===== config.mk =====
export PLATFORM = ihp-sg13g2
export DESIGN_NAME = uart_tx_ser
export DESIGN_NICKNAME = d
export VERILOG_FILES = /design/src/rtl/uart_pkg.sv /design/src/rtl/uart_baud_tick.sv /design/src/rtl/uart_tx_ser.sv
export SDC_FILE = /design/constraint.sdc
export NUM_CORES = 1
export LEC_CHECK = 0
export BUFFER_PORTS_ARGS = -buffer_cell sg13g2_buf_2
export CAP_MARGIN = 20
export CORE_MARGIN = 20
export CORE_UTILIZATION = 54
export CTS_BUF_LIST = sg13g2_buf_4 sg13g2_buf_8
export DETAILED_ROUTE_END_ITERATION = 10
export GPL_TIMING_DRIVEN = 0
export PLACE_DENSITY = 0.82
export SLEW_MARGIN = 20
export SYNTH_ARGS = -nofsm -noshare
export SYNTH_HDL_FRONTEND = slang
export SYNTH_HIERARCHICAL = 1
export SYNTH_SLANG_ARGS = --single-unit

===== constraint.sdc =====
create_clock -name clk -period 1.35 [get_ports clk]
set_input_delay 0.135 -clock clk [delete_from_list [all_inputs] [get_ports clk]]
set_output_delay 0.135 -clock clk [all_outputs]
set_load 0.02 [all_outputs]

===== src/rtl/uart_pkg.sv =====
// Shared UART definitions: transmitter state encoding, standard baud divisors
// for a 50 MHz clock and the parity helper used by both link directions.
package uart_pkg;

    typedef enum logic [2:0] {
        IDLE   = 3'd0,
        START  = 3'd1,
        DATA   = 3'd2,
        PARITY = 3'd3,
        STOP   = 3'd4
    } tx_state_t;

    localparam int BAUD_9600   = 5208;
    localparam int BAUD_19200  = 2604;
    localparam int BAUD_38400  = 1302;
    localparam int BAUD_57600  = 868;
    localparam int BAUD_115200 = 434;

    // Parity over a zero-extended data word; zero padding does not change the XOR.
    function automatic logic calc_parity(input logic [7:0] data, input logic odd);
        return (^data) ^ odd;
    endfunction

endpackage


===== src/rtl/uart_baud_tick.sv =====
// Bit-period timer: counts 0..BAUD_DIV-1 while enabled and flags the last
// cycle of each bit. Held at zero when disabled or when a new bit is started.
module uart_baud_tick #(
    parameter int BAUD_DIV = 5208
) (
    input  logic clk,
    input  logic rst_n,
    input  logic i_en,
    input  logic i_clr,
    output logic o_bit_end,
    output logic o_pre_end
);

    localparam int CNT_W = $clog2(BAUD_DIV);
    localparam logic [CNT_W-1:0] CNT_LAST = CNT_W'(BAUD_DIV - 1);
    localparam logic [CNT_W-1:0] CNT_PRE  = CNT_W'(BAUD_DIV - 2);

    logic [CNT_W-1:0] r_cnt;

    assign o_bit_end = i_en & (r_cnt == CNT_LAST);
    // One cycle ahead of o_bit_end, lets the parent register pulses that land on bit_end.
    assign o_pre_end = i_en & (r_cnt == CNT_PRE);

    // Baud counter: restart at each bit boundary, park at zero when idle.
    always_ff @(posedge clk or negedge rst_n) begin
        if (!rst_n) begin
            r_cnt <= '0;
        end else if (!i_en || i_clr || o_bit_end) begin
            r_cnt <= '0;
        end else begin
            r_cnt <= r_cnt + CNT_W'(1);
        end
    end

endmodule


===== src/rtl/uart_tx_ser.sv =====
// UART transmit serializer: takes one word over valid/ready and shifts it out
// as start, LSB-first data, optional parity and one or two stop bits.
module uart_tx_ser
    import uart_pkg::*;
#(
    parameter int BAUD_DIV   = BAUD_9600,
    parameter int DATA_BITS  = 8,
    parameter int PARITY_EN  = 0,
    parameter int PARITY_ODD = 0,
    parameter int STOP_BITS  = 1
) (
    input  logic                 clk,
    input  logic                 rst_n,
    input  logic [DATA_BITS-1:0] tx_data,
    input  logic                 tx_valid,
    output logic                 tx_ready,
    output logic                 tx_out,
    output logic                 tx_busy,
    output logic                 tx_done
);

    localparam logic [2:0] LAST_BIT = 3'(DATA_BITS - 1);

    tx_state_t            r_state;
    tx_state_t            w_state_nxt;
    logic [DATA_BITS-1:0] r_shift;
    logic [DATA_BITS-1:0] w_shift_nxt;
    logic [2:0]           r_bit_idx;
    logic [2:0]           w_bit_idx_nxt;
    logic                 r_stop_idx;
    logic                 w_stop_idx_nxt;
    logic                 r_par;
    logic                 r_tx_out;
    logic                 w_tx_out_nxt;
    logic                 r_ready;
    logic                 r_busy;
    logic                 r_done;
    logic                 w_done_nxt;
    logic                 w_accept;
    logic                 w_baud_en;
    logic                 w_bit_end;
    logic                 w_pre_end;
    logic                 w_last_stop;

    // Ready is a decode of the registered state, so accept never loops through tx_valid.
    assign w_accept    = tx_valid & (r_state == IDLE);
    assign w_baud_en   = (r_state != IDLE);
    assign w_last_stop = (STOP_BITS == 1) ? 1'b1 : r_stop_idx;

    uart_baud_tick #(
        .BAUD_DIV (BAUD_DIV)
    ) u_baud (
        .clk       (clk),
        .rst_n     (rst_n),
        .i_en      (w_baud_en),
        .i_clr     (w_accept),
        .o_bit_end (w_bit_end),
        .o_pre_end (w_pre_end)
    );

    // Next-state, shift, index and line-level logic; everything moves only on bit_end.
    always_comb begin
        w_state_nxt    = r_state;
        w_shift_nxt    = r_shift;
        w_bit_idx_nxt  = r_bit_idx;
        w_stop_idx_nxt = r_stop_idx;
        w_tx_out_nxt   = 1'b1;

        case (r_state)
            IDLE: begin
                if (w_accept) begin
                    w_state_nxt    = START;
                    w_shift_nxt    = tx_data;
                    w_bit_idx_nxt  = 3'd0;
                    w_stop_idx_nxt = 1'b0;
                end else begin
                    w_state_nxt = IDLE;
                end
            end
            START: begin
                if (w_bit_end) begin
                    w_state_nxt = DATA;
                end else begin
                    w_state_nxt = START;
                end
            end
            DATA: begin
                if (w_bit_end) begin
                    if (r_bit_idx == LAST_BIT) begin
                        w_state_nxt = (PARITY_EN != 0) ? PARITY : STOP;
                    end else begin
                        w_bit_idx_nxt = r_bit_idx + 3'd1;
                        w_shift_nxt   = r_shift >> 1;
                    end
                end else begin
                    w_state_nxt = DATA;
                end
            end
            PARITY: begin
                if (w_bit_end) begin
                    w_state_nxt = STOP;
                end else begin
                    w_state_nxt = PARITY;
                end
            end
            STOP: begin
                if (w_bit_end) begin
                    if (w_last_stop) begin
                        w_state_nxt = IDLE;
                    end else begin
                        w_stop_idx_nxt = 1'b1;
                    end
                end else begin
                    w_state_nxt = STOP;
                end
            end
            default: begin
                w_state_nxt = IDLE;
            end
        endcase

        // Line level follows the state being entered so tx_out can be a plain register.
        case (w_state_nxt)
            IDLE:    w_tx_out_nxt = 1'b1;
            START:   w_tx_out_nxt = 1'b0;
            DATA:    w_tx_out_nxt = w_shift_nxt[0];
            PARITY:  w_tx_out_nxt = r_par;
            STOP:    w_tx_out_nxt = 1'b1;
            default: w_tx_out_nxt = 1'b1;
        endcase

        // Done is raised one cycle early so the registered pulse lands on the final bit_end.
        w_done_nxt = (r_state == STOP) & w_last_stop & w_pre_end;
    end

    // State, datapath and output registers; reset aborts any frame and idles the line high.
    always_ff @(posedge clk or negedge rst_n) begin
        if (!rst_n) begin
            r_state    <= IDLE;
            r_shift    <= '0;
            r_bit_idx  <= 3'd0;
            r_stop_idx <= 1'b0;
            r_tx_out   <= 1'b1;
            r_ready    <= 1'b1;
            r_busy     <= 1'b0;
            r_done     <= 1'b0;
        end else begin
            r_state    <= w_state_nxt;
            r_shift    <= w_shift_nxt;
            r_bit_idx  <= w_bit_idx_nxt;
            r_stop_idx <= w_stop_idx_nxt;
            r_tx_out   <= w_tx_out_nxt;
            r_ready    <= (w_state_nxt == IDLE);
            r_busy     <= (w_state_nxt != IDLE);
            r_done     <= w_done_nxt;
        end
    end

    // Parity is computed once from the accepted word, never from later tx_data.
    always_ff @(posedge clk or negedge rst_n) begin
        if (!rst_n) begin
            r_par <= 1'b0;
        end else if (w_accept) begin
            r_par <= calc_parity(8'(tx_data), (PARITY_ODD != 0));
        end else begin
            r_par <= r_par;
        end
    end

    assign tx_ready = r_ready;
    assign tx_busy  = r_busy;
    assign tx_out   = r_tx_out;
    assign tx_done  = r_done;

endmodule


==> flow_summary.json <==
{
  "cts.sinks": 32,
  "synthMuxAreaShare": 0.007007,
  "combPwrFrac": 0.108,
  "gp_congestion": 0.4985,
  "wire_per_inst_um": 23.57,
  "dr_total_vias": 1349,
  "reg2reg_from": "u_baud/r_cnt[8]$_DFF_PN0_",
  "synth_cells": 163,
  "ir_drop_v": 0.008828,
  "grt_usage": 0.05883,
  "dp_hpwl_mm": 3.515,
  "grt_max_degree": 9,
  "whs_ns": 0.1313,
  "die_y_um": 112.6,
  "worstSetupEndpointType": "register",
  "core_area_um2": 4899,
  "syn-num-nets": 174,
  "clkLatencyLatePin_ns": 0.22,
  "hold_violations": 0,
  "hp-start": "tx_data[7]",
  "swShare": 0.2031,
  "crit_required_ns": 1.45,
  "intPower_uw": 1862,
  "io_pins": 15,
  "synth_comb_area_leader": "simple AND/OR/NAND/NOR gates",
  "layout-drive-gt1-share": 0.2773,
  "grt_pass1_wl_mm": 8.100,
  "route.detailed.drc": 0,
  "arrival_ns": 1.54,
  "avgSynthCellArea_um2": 17.48,
  "area_growth_pct": 21.46,
  "synth.distinct_cells": 26,
  "outcome": "finished with violations",
  "slew-limit-headroom": 0.8891,
  "clkPwrFrac": 0.214,
  "drt_iter0_drc": 63,
  "grt_setup_unrepaired": "yes",
  "finalPower_uw": 2337,
  "power_frac_seq": 0.677,
  "path_max_fanout": 4,
  "drv_fanout": 0,
  "startpoint": "u_baud/r_cnt[8]$_DFF_PN0_",
  "setup_viol_count_final": 11,
  "totalWireLength_mm": 5.185,
  "final_common_cell": "dfrbpq_1",
  "routed_via_density": 6.132,
  "fin_skew_ns": 0.008621,
  "p_switching_uw": 474.6,
  "yosys-top-cells-area": "dfrbpq_1, xnor2_1, nand2_1",
  "numPortBuffers": 14,
  "fin_ws_ns": -0.09556,
  "start_util": 0.5815,
  "violations": "negative setup slack",
  "final_cell_mix": "dfrbpq_1, buf_1, nor2_1",
  "yosysWarnings": 4,
  "antenna_found_initial": 0,
  "clock_path_buffers": 2,
  "rows": 18,
  "synth_area_leader_cell": "dfrbpq_1",
  "tap_cells": 0,
  "clock.fmax_mhz": 691.8,
  "die-area_um2": 12690,
  "post-route-period-util": 1.071,
  "ys_seq_area_frac": 0.5504,
  "power.leakage_uw": 0.1126,
  "tightest_slew_ns": 0.2782,
  "cts_max_level": 3,
  "synth_seq_cells": 32,
  "synth_compound_area_frac": 0.04958,
  "synth_top_area_share": 0.5504,
  "ctsRootBufferMaster": "buf_4",
  "diodes": 0,
  "ant_nets": 0,
  "die_width_um": 112.6,
  "drv_slew": 0,
  "powerDensity_nw_per_um2": 675.4,
  "grt_overflow": 0,
  "fin_tns_setup_ns": -0.4651,
  "synth_area_um2": 2849,
  "path_class": "register to register",
  "drtPass1Iterations": 4,
  "clkTransAtPathRegs_ns": 0.04,
  "grt_pass1_vias": 1332,
  "layout.nets": 226,
  "crit_path_start_kind": "register",
  "yosys.area_share.simple": 0.2484,
  "drv_cap": 0,
  "cts_tree": "done",
  "min_period_ns": 1.446,
  "numCtsBuffers": 9,
  "synth_xor_area_frac": 0.1019,
  "min_path_type": "input port to register"
}
power groups by stage:
stage                     combinational, uW  clock, uW  sequential, uW
after global placement                  195          0            1570
after floorplan                         150          0            1560
final                                   253        501            1580
after detailed placement                218          0            1590
after global routing                    278        552            1600
after CTS                               223        509            1570
state kept, by name, indices dropped and copies added, names as in the netlist:
register      count
u_baud/r_cnt     13
r_par             1
tx_out            1
tx_busy           1
tx_done           1
r_shift           8
r_state           3
r_bit_idx         3
tx_ready          1
per-stage QoR:
stage / cell area, um^2 / std cells / setup WS [ns] / utilization
finish: 3460 / 220 / -0.09556 / 0.7063
global route: 3460 / 220 / -0.1721 / 0.7063
CTS: 3297 / 208 / -0.04629 / 0.6730
detailed placement: 3050 / 186 / -0.3903 / 0.6226
global placement: 2985 / 177 / -0.1547 / 0.6093
floorplan: 2858 / 163 / 0.004632 / -
cells in the mapped netlist, drive strengths merged:
cell / instances
a21oi: 3
a22oi: 8
and2: 4
and4: 2
buf: 4
dfrbpq: 32
inv: 11
mux2: 1
nand2: 23
nand2b: 5
nand3: 8
nand3b: 1
nand4: 5
nor2: 21
nor2b: 2
nor3: 6
nor4: 3
o21ai: 3
or3: 1
xnor2: 14
xor2: 6
repair_timing:
| item | in CTS | in global routing |
|---|---|---|
| setup endpoints to repair | 21 | 20 |
| hold endpoints to repair | 0 | 0 |
| setup buffers | 6 | 12 |
| hold buffers | 0 | 0 |
| resized for setup | 11 | 21 |
| pin swaps | 6 | 8 |
metal layers:
| metal | global-route usage | part of all wire | wire [um] |
|---|---|---|---|
| Metal3 | 0.09088 | 0.42 | 2190 |
| Metal5 | 0 | 0 | 0 |
| Metal2 | 0.1524 | 0.53 | 2756 |
| Metal4 | 0 | 0.046 | 238 |
kinds of logic (layout without fill, tap and decap cells):
logic type | Yosys count | count (layout)
AND/OR/NAND/NOR | 81 | 81
flip-flops | 32 | 32
XOR/XNOR | 20 | 20
buffers and inverters | 15 | 72
AO/OA/AOI/OAI | 14 | 14
multiplexers | 1 | 1
area by class of cell:
cell class / count / area [um^2]
fillers: 225 / 1439
plain buffers: 4 / 67.13
flip-flops and latches: 32 / 1584
inverters: 11 / 59.88
clock buffers: 9 / 130.6
clock inverters: 7 / 38.10
multi-input cells: 116 / 1217
repair buffers: 41 / 362.9
critical path: stages, from the launching register on:
cell	delay [ns]
dfrbpq_2	0.19
nor4_2	0.14
nand4_1	0.17
nor3_2	0.15
buf_2	0.14
buf_1	0.09
nand2b_1	0.09
nor2_1	0.04
nor2_1	0.11
inv_1	0.07
or3_1	0.14
path summary, 6_finish.rpt:
path	slack [ns]	cells past startpoint	end
max	-0.1	10	tx_busy$_DFF_PN0_
min	0.13	3	r_shift[7]$_DFFE_PN0P_
max reg2reg	-0.1	10	tx_busy$_DFF_PN0_
min reg2reg	0.29	2	r_shift[1]$_DFFE_PN0P_
max in group asynchronous	0.56	4	u_baud/r_cnt[7]$_DFF_PN0_
min in group asynchronous	0.24	2	u_baud/r_cnt[2]$_DFF_PN0_
Power figures use the tool's default switching activity.
